`src/rtl/rr_arbiter_4_amisha_pkg.sv`:
```
// Shared types and widths for the four-requester round-robin arbiter.
// Imported by the arbiter top and its grant decoder.
package rr_arbiter_pkg_amisha;

    localparam int N_REQ = 4;
    localparam int IDX_W = 2;
    localparam int CNT_W = 8;

    typedef enum logic {
        IDLE  = 1'b0,
        GRANT = 1'b1
    } state_e;

endpackage

```
`src/rtl/rr_arbiter_4_amisha_decoder.sv`:
```
// 2-to-4 enable decoder: turns the registered grant index/valid pair into a one-hot grant.
// Purely combinational, so the one-hot grant has no path from req or done.
module decoder_2_4_case_Amisha
    import rr_arbiter_pkg_amisha::*;
(
    input  logic [IDX_W-1:0] a_amisha,
    input  logic             en_amisha,
    output logic [N_REQ-1:0] y_amisha
);

    always_comb begin
        y_amisha = '0;
        if (en_amisha) begin
            case (a_amisha)
                2'd0:    y_amisha = 4'b0001;
                2'd1:    y_amisha = 4'b0010;
                2'd2:    y_amisha = 4'b0100;
                2'd3:    y_amisha = 4'b1000;
                default: y_amisha = '0;
            endcase
        end
    end

endmodule

```
`src/rtl/rr_arbiter_4_amisha.sv`:
```
// Four-requester round-robin arbiter with owner release and a hold timeout.
// Grant index/valid are registered; the one-hot grant is decoded from them.
module rr_arbiter_4_amisha
    import rr_arbiter_pkg_amisha::*;
#(
    parameter int MAX_HOLD = 16
) (
    input  logic             clk_amisha,
    input  logic             rst_n_amisha,
    input  logic [N_REQ-1:0] req_amisha,
    input  logic [N_REQ-1:0] done_amisha,
    output logic [N_REQ-1:0] gnt_amisha,
    output logic [IDX_W-1:0] gnt_idx_amisha,
    output logic             gnt_vld_amisha,
    output logic             timeout_amisha
);

    localparam logic [CNT_W-1:0] HOLD_LAST = CNT_W'(MAX_HOLD - 1);

    state_e           state_q,   state_d;
    logic [IDX_W-1:0] gnt_idx_q, gnt_idx_d;
    logic             gnt_vld_q, gnt_vld_d;
    logic             timeout_q, timeout_d;
    logic [IDX_W-1:0] ptr_q,     ptr_d;
    logic [CNT_W-1:0] cnt_q,     cnt_d;

    logic [IDX_W-1:0] winner;
    logic             owner_release;

    // Scan ptr+1 .. ptr+4 (mod 4); the 2-bit add wraps, so ptr+4 is ptr itself.
    function automatic logic [IDX_W-1:0] rr_pick(
        input logic [N_REQ-1:0] req,
        input logic [IDX_W-1:0] ptr
    );
        logic [IDX_W-1:0] cand;
        logic [IDX_W-1:0] win;
        logic             found;
        win   = ptr;
        found = 1'b0;
        for (int i = 1; i <= N_REQ; i++) begin
            cand = ptr + IDX_W'(i);
            if (!found && req[cand]) begin
                win   = cand;
                found = 1'b1;
            end
        end
        return win;
    endfunction

    assign winner        = rr_pick(req_amisha, ptr_q);
    assign owner_release = done_amisha[gnt_idx_q] || !req_amisha[gnt_idx_q];

    always_comb begin
        state_d   = state_q;
        gnt_idx_d = gnt_idx_q;
        gnt_vld_d = gnt_vld_q;
        timeout_d = 1'b0;
        ptr_d     = ptr_q;
        cnt_d     = cnt_q;
        case (state_q)
            IDLE: begin
                if (|req_amisha) begin
                    gnt_idx_d = winner;
                    gnt_vld_d = 1'b1;
                    ptr_d     = winner;
                    cnt_d     = '0;
                    state_d   = GRANT;
                end
            end
            GRANT: begin
                // Owner release wins over a timeout landing on the same cycle.
                if (owner_release) begin
                    gnt_vld_d = 1'b0;
                    state_d   = IDLE;
                end else if (cnt_q == HOLD_LAST) begin
                    gnt_vld_d = 1'b0;
                    timeout_d = 1'b1;
                    state_d   = IDLE;
                end else begin
                    cnt_d = cnt_q + 1'b1;
                end
            end
            default: begin
                gnt_vld_d = 1'b0;
                state_d   = IDLE;
            end
        endcase
    end

    always_ff @(posedge clk_amisha) begin
        if (!rst_n_amisha) begin
            state_q   <= IDLE;
            gnt_idx_q <= '0;
            gnt_vld_q <= 1'b0;
            timeout_q <= 1'b0;
            ptr_q     <= 2'd3;
            cnt_q     <= '0;
        end else begin
            state_q   <= state_d;
            gnt_idx_q <= gnt_idx_d;
            gnt_vld_q <= gnt_vld_d;
            timeout_q <= timeout_d;
            ptr_q     <= ptr_d;
            cnt_q     <= cnt_d;
        end
    end

    assign gnt_idx_amisha = gnt_idx_q;
    assign gnt_vld_amisha = gnt_vld_q;
    assign timeout_amisha = timeout_q;

    decoder_2_4_case_Amisha u_dec (
        .a_amisha  (gnt_idx_q),
        .en_amisha (gnt_vld_q),
        .y_amisha  (gnt_amisha)
    );

endmodule
```
`config.mk`:
```
export PLATFORM = asap7
export DESIGN_NAME = rr_arbiter_4_amisha
export DESIGN_NICKNAME = d
export VERILOG_FILES = /design/src/rtl/rr_arbiter_4_amisha_pkg.sv /design/src/rtl/rr_arbiter_4_amisha_decoder.sv /design/src/rtl/rr_arbiter_4_amisha.sv
export SDC_FILE = /design/constraint.sdc
export NUM_CORES = 1
export LEC_CHECK = 0
export BUFFER_PORTS_ARGS = -buffer_cell BUFx3_ASAP7_75t_R
export CORE_ASPECT_RATIO = 0.7
export CORE_MARGIN = 1
export CORE_UTILIZATION = 40
export CORNER = TC
export DETAILED_ROUTE_END_ITERATION = 12
export GPL_ROUTABILITY_DRIVEN = 0
export PLACE_DENSITY = 0.59
export RECOVER_POWER = 50
export SYNTH_ARGS = -nofsm -noshare
export SYNTH_HDL_FRONTEND = slang
export SYNTH_SLANG_ARGS = --single-unit
```
`constraint.sdc`:
```
# times in ps, capacitances in fF
create_clock -name clk_amisha -period 530 [get_ports clk_amisha]
set_input_delay 53 -clock clk_amisha [delete_from_list [all_inputs] [get_ports clk_amisha]]
set_output_delay 53 -clock clk_amisha [all_outputs]
set_load 3 [all_outputs]
```
# --- Yosys cells after proc, flatten, opt, wreduce, memory -nomap -nowiden ---
# Cells that the tools add are included.
word_totals:
  regBits: 15
  output_inout_bits: 8
  latch_bits: 0
  ram_bits: 0
  n_memories: 0
  word_cells: 73
  rom_bits: 0
classes:
  n_shift: 0
  n_mux: 34
  n_eq_ne: 8
  multipliers: 0
  add_sub_neg: 4
  bitwise: 2
  reduce_logical: 14
  div: 0
  order_cmp: 5
ops:
  columns: ["operator", "n"]
  rows:
  - ["8-bit two-way mux", 3]
  - ["1-bit two-way mux", 16]
  - ["4-bit one-hot mux with 4 select lines", 1]
  - ["8-bit one-hot mux with 2 select lines", 1]
  - ["2-bit by 3-bit less-than comparator with 1-bit output (second input constant)", 5]
  - ["1-bit binary-select mux with 2-bit select", 6]
  - ["8-bit by 1-bit adder with 8-bit output (second input constant)", 1]
  - ["8-bit by 4-bit equality test with 1-bit output (second input constant)", 1]
  - ["2-bit two-way mux", 4]
  - ["2-bit inequality test (second input constant)", 3]
  - ["2-bit adder (second input constant)", 2]
  - ["2-bit equality test (second input constant)", 2]
  - ["1-bit logical NOT", 4]
  - ["4-bit two-way mux", 1]
  - ["1-bit one-hot mux with 2 select lines", 2]
  - ["2-bit AND reduction", 2]
  - ["4-bit OR reduction", 1]
  - ["1-bit logical AND", 3]
  - ["3-bit by 1-bit inequality test with 1-bit output (second input constant)", 1]
  - ["3-bit AND reduction", 1]
  - ["3-bit OR reduction", 1]
  - ["2-bit by 1-bit adder with 2-bit output (second input constant)", 1]
  - ["2-bit by 1-bit equality test with 1-bit output (second input constant)", 1]
  - ["2-bit logical NOT", 1]
  - ["other kinds (2)", 3]

# --- Logic depth before layout (Yosys ltp) ---
# Gate-level depths: netlist of the first run.
depth:
  depth_word: 13
  ltp_mapped: 8
  depth_no_buf: 6

# --- Modules after synthesis ---
# A second synthesis of the first run with hierarchy kept.
unflattened:
  hier_cells: 122
  area_unflattened_um2: 14.420
by_module_without_submodules:
  columns: ["module", "cells_each", "seq_area_each_um2", "area_each_um2", "instances"]
  rows:
  - ["rr_arbiter_4_amisha", 116, 4.374, 13.909, 1]
  - ["decoder_2_4_case_Amisha", 6, 0.000, 0.510, 1]

# --- Worst setup path before layout of the first run ---
# OpenSTA, ideal clock, no wires.
synth_timing:
  path_type: "flip-flop to flip-flop"
  start: "register cnt_q[0]"
  end: "register cnt_q[3]"
  path_buffers: 1
  setup_slack_ps: 259.6
  period_less_slack_ps: 270.4
  arrival_ps: 252.5
  path_stages_with_launch: 8
  path_cell_list: "DFFHQNx1 -> NOR2x1 -> AND3x1 -> NOR2x1 -> AO32x1 -> BUFx6f -> AND5x1 -> OA21x2"
synth_between:
  elab_chain_len: 4
synth_lines:
  columns: ["item", "line_no", "source"]
  rows:
  - ["start, declared", "rr_arbiter_4_amisha.sv:25", "logic [CNT_W-1:0] cnt_q, cnt_d;"]
  - ["start signal, assigned", "rr_arbiter_4_amisha.sv:104", "cnt_q <= cnt_d;"]
  - ["8-bit by 1-bit adder with 8-bit output", "rr_arbiter_4_amisha.sv:80", "cnt_d = cnt_q + 1'b1;"]
  - ["8-bit two-way mux", "rr_arbiter_4_amisha.sv:75", "end else if (cnt_q == HOLD_LAST) begin"]
  - ["8-bit two-way mux", "rr_arbiter_4_amisha.sv:72", "if (owner_release) begin"]
  - ["8-bit one-hot mux with 2 select lines", "rr_arbiter_4_amisha.sv:60", "case (state_q)"]
# Several ways; a longest one is shown, not always the timed one. The select of a mux whose other input is x is not followed.
# A chain may end at the register's enable or synchronous reset.

# --- Worst setup path after layout of the first run ---
layout_timing:
  start: "register gnt_idx_q[0], in the netlist gnt_idx_amisha[0]"
  end: "register cnt_q[3]"
layout_between:
  elab_chain_len: 6
layout_lines:
  columns: ["item", "line_no", "source"]
  rows:
  - ["start, declared", "rr_arbiter_4_amisha.sv:21", "logic [IDX_W-1:0] gnt_idx_q, gnt_idx_d;"]
  - ["start signal, assigned", "rr_arbiter_4_amisha.sv:100", "gnt_idx_q <= gnt_idx_d;"]
  - ["1-bit binary-select mux with 2-bit select", "rr_arbiter_4_amisha.sv:51", "assign owner_release = done_amisha[gnt_idx_q] || !req_amisha[gnt_idx_q];"]
  - ["1-bit two-way mux (not written as such)", "rr_arbiter_4_amisha.sv:51", null]
  - ["1-bit logical NOT", "rr_arbiter_4_amisha.sv:51", null]
  - ["1-bit logical OR (*)", "rr_arbiter_4_amisha.sv:51", null]
  - ["2-bit inequality test (no line) (*)", null, null]
  - ["3-bit AND reduction (no line) (*)", null, null]
# Mark *: on every way between the ends. The rest lies on a longest branch, timed or not. The select of a mux whose other input is x is not followed.

==> impl_metrics.ini, run 1 <==
[power_and_ir_drop]
ir_drop_mv = 1.09
power_leakage_nw = 13.4
power_frac_seq_pct = 49.1
switchingPower_mw = 0.0257
p_sw_share_pct = 32.1
combPwrFrac_pct = 28.2
p_int_mw = 0.0544
pwr_density_cell_nw_per_um2 = 4990
power.share.clock_pct = 22.6
p_total_mw = 0.0802

[detailed_routing]
viasPerCell = 6.54
wirelength_um = 255
drc_errors = 0
drt-initial-drc-count = 14
drt-pass1-iter-count = 2
drtAntennaViolNets = 0
vias = 1099
wl_per_cell_um = 1.52

[hold_path]
hold_start = rst_n_amisha
holdPathStages = 2
hold_class = input port to flip-flop

[sta]
worst_pin_slew_ps = 89.2
clock.fmax_mhz = 3240
period_share_pct = 58.2
fin_skew_ps = 2.99
setup-violations-final = 0
hold_viol = 0
slew_headroom_pct = 72.1
finalCriticalPeriod_ps = 308
setup_ws_ps = 222
rsz0062_at_grt = no
tns_ps = 0
hold_slack_ps = 37.3
slew_violations = 0

[worst_setup_path]
crit_arrival_ps = 341
crit_path_start_kind = flip-flop
cp-startpoint = gnt_idx_amisha[0]
reg2reg_from = gnt_idx_amisha[0]
cp_slowest_cell = DFFHQNx1
path_class = flip-flop to flip-flop
reg2reg_depth = 6
path_cells = INVx6 > OR3x1 > NAND3x1 > AO32x1 > AND5x1 > OA21x2
worst_setup_path_end_kind = flip-flop
crit_fanout = 9
reg2reg_setup_slack_ps = 222
cp_slowest_stage_delay_ps = 88
required_ps = 562

[cts]
cts_buffers = 3
ctsResizeCount = 0
cts_setup_buffers = 0
cts_root_buf = BUFx2
htree_levels = 1
clk_pin_slew_ps = 27
holdBufCountCts = 0
worstSkewPairLatency_ps = 43
clockBufferDepth = 2
clock_sinks = 15
tritoncts = built

[cells_and_area]
finalNonFillerCells = 168
drive_gt1_share_pct = 31.3
final_util_pct = 50.3
stdcell_area_um2 = 16.1
fin_nets = 145
areaGrowthSynthToFinish_pct = 16.2
mostFrequentLayoutCells = INVx1 (15), DFFHQNx1 (15), AND3x1 (13), BUFx3 (13), OA21x2 (10)
antennaDiodeCount = 0

[synthesis]
synthDistinctLibCells = 27
yosysWarningCount = 1
avgSynthCellArea_um2 = 0.118
syn_area_um2 = 13.8
netlist_instances = 117
syn-num-nets = 127
yosysSeqAreaShare_pct = 31.6
synth-seq-cells = 15

[floorplanning]
start_util_pct = 43.2
io_pins = 18
die_area_um2 = 62.4
die_h_um = 6.92
dieWidth_um = 9.03
fp-row-count = 17
coreArea_um2 = 32.0

[grt]
grt_pass1_vias = 1028
overflow = 0
grt_usage_pct = 5.27
grt_start_max_net_pins = 15
grt_pass1_wl_um = 418

[placement]
portBuffers = 17
dp_cells = 164
pre_cts_slack_ps = 222
dpl.hpwl_um = 197
place_area_um2 = 15.8

[outcome]
outcome = finished clean

[flow_run]
cap_violations = 0
final timing paths:
check / endpoint
min reg2reg: cnt_q[7]
min: timeout_amisha
max reg2reg: cnt_q[3]
max: cnt_q[3]
power by group through the flow:
| stage | Clock, mW | Sequential, mW | Combinational, mW |
|---|---|---|---|
| CTS | 0.0188 | 0.0395 | 0.0230 |
| floorplan | 0 | 0.0394 | 0.0203 |
| global placement | 0 | 0.0408 | 0.0229 |
| global route | 0.0198 | 0.0396 | 0.0237 |
| detailed placement | 0 | 0.0409 | 0.0230 |
| finish | 0.0182 | 0.0394 | 0.0226 |
per-layer routing:
metal  global-route usage (%)  vias up  wire length (µm)
M2                       12.7      583               110
M5                       2.54        0                15
M7                          0        -                 0
M4                       2.72       16                22
M3                       8.37       56               106
M6                          0        0                 0
M1                          -      444                 -
worst max-delay path, delay by kind of cell, from the launching register on:
family | cells | cell delay [ps]
buffers and inverters | 1 | 15
AND/OR/NAND/NOR | 3 | 108
flip-flops | 1 | 88
AO/OA/AOI/OAI | 2 | 85
layout make-up:
cell class | count | area, µm²
Fill cell | 180 | 15.9
Multi-Input combinational cell | 82 | 8.21
Sequential cell | 15 | 4.37
Timing Repair Buffer | 17 | 1.43
Tap cell | 34 | 0.991
Inverter | 16 | 0.773
Clock buffer | 4 | 0.292
registers in the layout (all words and copies together), names as in the netlist:
signal,flops
cnt_q,8
gnt_idx_amisha,2
ptr_q,2
gnt_vld_amisha,1
state_q,1
timeout_amisha,1
logic make-up after synthesis:
kind of cell	count (synthesis)	synth area share, %
AND/OR/NAND/NOR	51	34.3
buffers and inverters	20	8.97
AO/OA/AOI/OAI	31	25.1
flip-flops	15	31.6
cells in the mapped netlist:
| cell | count | area (µm²) |
|---|---|---|
| DFFHQNx1 | 15 | 4.37 |
| INVx1 | 14 | 0.612 |
| AND3x1 | 13 | 1.14 |
| OA21x2 | 10 | 1.02 |
| OR3x1 | 9 | 0.787 |
| AO21x1 | 8 | 0.700 |
| NOR2x1 | 8 | 0.700 |
| AND2x2 | 6 | 0.525 |
| AOI21x1 | 6 | 0.700 |
| AND4x1 | 4 | 0.408 |
| NAND2x1 | 3 | 0.262 |
| AOI211x1 | 2 | 0.350 |
| BUFx6f | 2 | 0.292 |
| NAND3x1 | 2 | 0.321 |
| OR2x2 | 2 | 0.175 |
| OR4x1 | 2 | 0.204 |
| AND5x1 | 1 | 0.117 |
| AO221x1 | 1 | 0.146 |
| AO32x1 | 1 | 0.117 |
| AOI221x1 | 1 | 0.204 |
| BUFx2 | 1 | 0.0729 |
| BUFx3 | 1 | 0.0875 |
| INVx2 | 1 | 0.0583 |
| INVx6 | 1 | 0.117 |
| OA211x2 | 1 | 0.117 |
| OAI21x1 | 1 | 0.117 |
| OR3x2 | 1 | 0.102 |
(Power assumes the default switching activity.)
==> run 2, diff against run 1 <==
Clock period 530 ps to 285 ps, I/O delays scaled along.
==> impl_metrics.ini, run 2 (synthesis gave the netlist of run 1 again) <==
[outcome]
outcome = finished clean

[detailed_routing]
drt-initial-drc-count = 19
drtAntennaViolNets = 0
viasPerCell = 6.33
drt-pass1-iter-count = 2
wl_per_cell_um = 1.53
vias = 1127
drc_errors = 0
wirelength_um = 273

[cells_and_area]
fin_nets = 155
register_area_um2 = 4.37
largest_reg_flops = 8
antennaDiodeCount = 0
fill_cells = 186
mostFrequentLayoutCells = BUFx3 (23), INVx1 (15), DFFHQNx1 (15)
final_util_pct = 53.0
areaGrowthSynthToFinish_pct = 22.6
multi_input_area_um2 = 8.21
drive_gt1_share_pct = 36.1
top_register = cnt_q
final_common_cell = BUFx3

[worst_setup_path]
crit_fanout = 5
cp-startpoint = gnt_idx_amisha[0]
reg2reg_setup_slack_ps = 11
required_ps = 318
cp_slowest_cell = DFFHQNx1
crit_arrival_ps = 306
path_cells = INVx6 > OR3x1 > NAND3x1 > AO32x1 > AND5x1 > OA21x2
cp_slowest_stage_delay_ps = 84
reg2reg_from = gnt_idx_amisha[0]
reg2reg_to = cnt_q[3]
path_class = flip-flop to flip-flop
cp-endpoint = cnt_q[3]
worst_setup_path_end_kind = flip-flop
reg2reg_depth = 6
crit_path_start_kind = flip-flop

[cts]
tritoncts = built
cts_buffers = 3
holdBufCountCts = 0
cts_root_buf = BUFx2
worstSkewPairLatency_ps = 43
clockBufferDepth = 2
clock_sinks = 15
htree_levels = 1
cts_setup_buffers = 0
ctsResizeCount = 0
clk_pin_slew_ps = 27

[sta]
fin_skew_ps = 2.87
hold_viol = 0
finalCriticalPeriod_ps = 274
period_share_pct = 96.1
worst_pin_slew_ps = 71.0
clock.fmax_mhz = 3650
tns_ps = 0
rsz0062_at_grt = no
setup-violations-final = 0
slew_violations = 0
slew_headroom_pct = 77.8

[grt]
grt_pass1_vias = 1122
grt_pass1_wl_um = 457
grt_start_max_net_pins = 15
grt_usage_pct = 5.71
overflow = 0

[placement]
dpl.hpwl_um = 220
portBuffers = 17

[power_and_ir_drop]
combPwrFrac_pct = 30.0
power.share.clock_pct = 22.5
p_sw_share_pct = 32.3
ir_drop_mv = 1.82
p_int_mw = 0.104
power_leakage_nw = 15.2
pwr_density_cell_nw_per_um2 = 9040
power_frac_seq_pct = 47.5
switchingPower_mw = 0.0495

[floorplanning]
die_area_um2 = 62.4
fp-row-count = 17
coreArea_um2 = 32.0
start_util_pct = 43.2
die_h_um = 6.92
io_pins = 18
dieWidth_um = 9.03

[hold_path]
hold_class = input port to flip-flop

[flow_run]
cap_violations = 0
run 2: area by class of cell:
class	instances	area share [%]
repair buffers	27	13.6
inverters	16	4.56
multi-input cells	82	48.5
well taps	34	5.85
clock buffers	4	1.72
flip-flops and latches	15	25.8
run 2: how the worst min path moves through the flow:
stage | slack, ps | startpoint | cells past startpoint | to
finish | 13 | rst_n_amisha | 2 | cnt_q[6]
global route | 11 | rst_n_amisha | 2 | timeout_amisha
CTS | 12 | rst_n_amisha | 2 | timeout_amisha
detailed placement | 64 | rst_n_amisha | 2 | timeout_amisha
global placement | 64 | rst_n_amisha | 2 | timeout_amisha
floorplan | 30 | rst_n_amisha | 1 | timeout_amisha
run 2: power by group through the flow:
stage,sequential (mW),clock (mW),combinational [mW]
after CTS,0.0728,0.0346,0.0465
after floorplan,0.0733,0,0.0378
after global routing,0.0731,0.0367,0.0481
after global placement,0.0753,0,0.0461
after detailed placement,0.0755,0,0.0464
final,0.0727,0.0345,0.0460
run 2: metrics by stage:
stage | instance area [µm²] | worst slack [ps] | cells | power [mW] | hold slack [ps]
floorplan | 13.8 | 14.6 | 117 | 0.111 | 30.4
global placement | 16.7 | 18.1 | 174 | 0.121 | 63.8
detailed placement | 16.7 | 12.3 | 174 | 0.122 | 63.6
CTS | 17.0 | 10.5 | 178 | 0.154 | 11.6
global route | 16.9 | 3.85 | 178 | 0.158 | 11.2
finish | 16.9 | 11.2 | 178 | 0.153 | 12.9
run 2: per-layer routing:
metal | global-route usage, % | up-vias | wire, µm
M5 | 2.34 | 0 | 14
M1 | - | 464 | -
M4 | 2.52 | 18 | 21
M3 | 9.79 | 64 | 118
M7 | 0 | - | 0
M6 | 0 | 0 | 0
M2 | 13.6 | 581 | 118
run 2: worst max-delay path, delay by kind of cell, from the launching register on:
kind | cells | cell delay (ps)
buffers and inverters | 1 | 14
AOI/OAI and AO/OA | 2 | 62
DFF | 1 | 84
and+or+nand+nor | 3 | 102
==> run 3, diff against run 2 <==
Clock period 285 ps to 260 ps, I/O delays scaled along.
==> impl_metrics.ini, run 3 (synthesis gave the netlist of run 1 again) <==
[placement]
dpl.hpwl_um = 228
pre_cts_slack_ps = -1.16
portBuffers = 17
place_area_um2 = 17.9

[floorplanning]
io_pins = 18
fp-row-count = 17
die_h_um = 6.92
dieWidth_um = 9.03
start_util_pct = 43.2
die_area_um2 = 62.4
coreArea_um2 = 32.0

[sta]
finalCriticalPeriod_ps = 257
rsz0062_at_grt = yes
slew_violations = 0
slew_headroom_pct = 81.5
setup-violations-final = 0
worst_pin_slew_ps = 59.1
clock.fmax_mhz = 3880
hold_viol = 0
period_share_pct = 99.0
fin_skew_ps = 4.08
setup_ws_ps = 2.59

[worst_setup_path]
path_cells = BUFx6f > INVx6 > OR3x1 > NAND3x1 > AO32x1 > AND5x2 > OA21x2
worst_setup_path_end_kind = flip-flop
cp_slowest_stage_delay_ps = 58
reg2reg_from = gnt_idx_amisha[0]
path_class = flip-flop to flip-flop
reg2reg_to = cnt_q[3]
crit_fanout = 5
crit_arrival_ps = 289
cp-startpoint = gnt_idx_amisha[0]
reg2reg_setup_slack_ps = 3
cp_slowest_cell = DFFHQNx1
reg2reg_depth = 7
required_ps = 292
crit_path_start_kind = flip-flop

[grt]
use_m3_pct = 9.99
grtUsagem4_pct = 2.72
grt_pass1_wl_um = 462
grt_start_max_net_pins = 15
grt_usage_pct = 5.74
grt_pass1_vias = 1053
m2_usage_pct = 14.1
overflow = 0
gr-max-usage-layer = M2

[cts]
worstSkewPairLatency_ps = 44
cts_root_buf = BUFx2
clk_pin_slew_ps = 29
clock_sinks = 15
tritoncts = built
cts_buffers = 3
htree_levels = 1
clockBufferDepth = 2

[detailed_routing]
drc_errors = 0
drt-initial-drc-count = 15
wl_per_cell_um = 1.48
viasPerCell = 6.18
drtAntennaViolNets = 0
wirelength_um = 280
drt-pass1-iter-count = 2
vias = 1168

[power_and_ir_drop]
ir_drop_mv = 2.76
p_total_mw = 0.187
combPwrFrac_pct = 31.2
switchingPower_mw = 0.0559
p_int_mw = 0.132
pwr_density_cell_nw_per_um2 = 10100
power.share.clock_pct = 26.9
p_sw_share_pct = 29.8
power_leakage_nw = 18.0
power_frac_seq_pct = 41.9

[cells_and_area]
final_common_cell = BUFx3
stdcell_area_um2 = 18.6
drive_gt1_share_pct = 43.9
final_util_pct = 58.0
antennaDiodeCount = 0
top_register = cnt_q
fin_nets = 166
mostFrequentLayoutCells = BUFx3 (34), DFFHQNx1 (15), INVx1 (14)
fill_cells = 201
areaGrowthSynthToFinish_pct = 34.3
largest_reg_flops = 8

[hold_path]
hold_class = input port to flip-flop
holdPathStages = 2
min_to = cnt_q[6]
hold_start = rst_n_amisha

[outcome]
outcome = finished clean

[flow_run]
cap_violations = 0
[run 3: cell types whose count changed in the layout (fill, tap and decap cells not counted), sizes merged]
cell	before	now
BUF	31	42
[run 3: how the worst max path moves through the flow]
stage / slack (ps) / endpoint / depth (start not counted)
2_1_floorplan: -6 / cnt_q[3] / 7
3_3_place_gp: -2 / cnt_q[4] / 7
3_5_place_dp: -1 / cnt_q[4] / 7
4_1_cts: 0.6 / cnt_q[3] / 7
5_1_grt: -3 / cnt_q[3] / 7
6_report: 3 / cnt_q[3] / 7
[run 3: critical path: cells and delay by family, from the launching register on]
| kind | cells | cell delay [ps] |
|---|---|---|
| DFF | 1 | 58 |
| and+or+nand+nor | 3 | 92 |
| buffers and inverters | 2 | 30 |
| AOI/OAI and AO/OA | 2 | 63 |
[run 3: final cells by class]
cell class	instances	area, µm²	share of cell area [%]
Timing Repair Buffer	38	3.41	18.4
Tap cell	34	0.991	5.34
Inverter	16	0.787	4.24
Clock buffer	4	0.423	2.28
Sequential cell	15	4.37	23.6
Multi-Input combinational cell	82	8.57	46.2
[run 3: metrics by stage]
step | TNS (ps) | instances | hold slack (ps)
after floorplan | -8.49 | 117 | 27.9
after global placement | -2.32 | 183 | 60.6
after detailed placement | -1.16 | 183 | 60.2
after CTS | 0 | 187 | 8.49
after global routing | -3.02 | 189 | 7.66
final | 0 | 189 | 9.24
[run 3: power by group through the flow]
stage                     registers (mW)  logic [mW]  clock network [mW]
after floorplan                   0.0803      0.0417                   0
after global placement            0.0813      0.0574                   0
after detailed placement          0.0814      0.0578                   0
after CTS                         0.0784      0.0580              0.0505
after global routing              0.0790      0.0609              0.0529
final                             0.0786      0.0585              0.0504
[run 3: timing repair]
item / in CTS / in global routing
endpoints found under the setup margin: 2 / 4
hold buffers: 0 / 0
pin swaps: 1 / 5
setup buffers: 0 / 2
gates cloned: 0 / 0
resized for setup: 1 / 1
[run 3: layer usage]
layer / routed length [µm] / vias up
M1: - / 486
M2: 126 / 610
M3: 127 / 55
M4: 18 / 17
M5: 9 / 0
M6: 0 / 0
M7: 0 / -
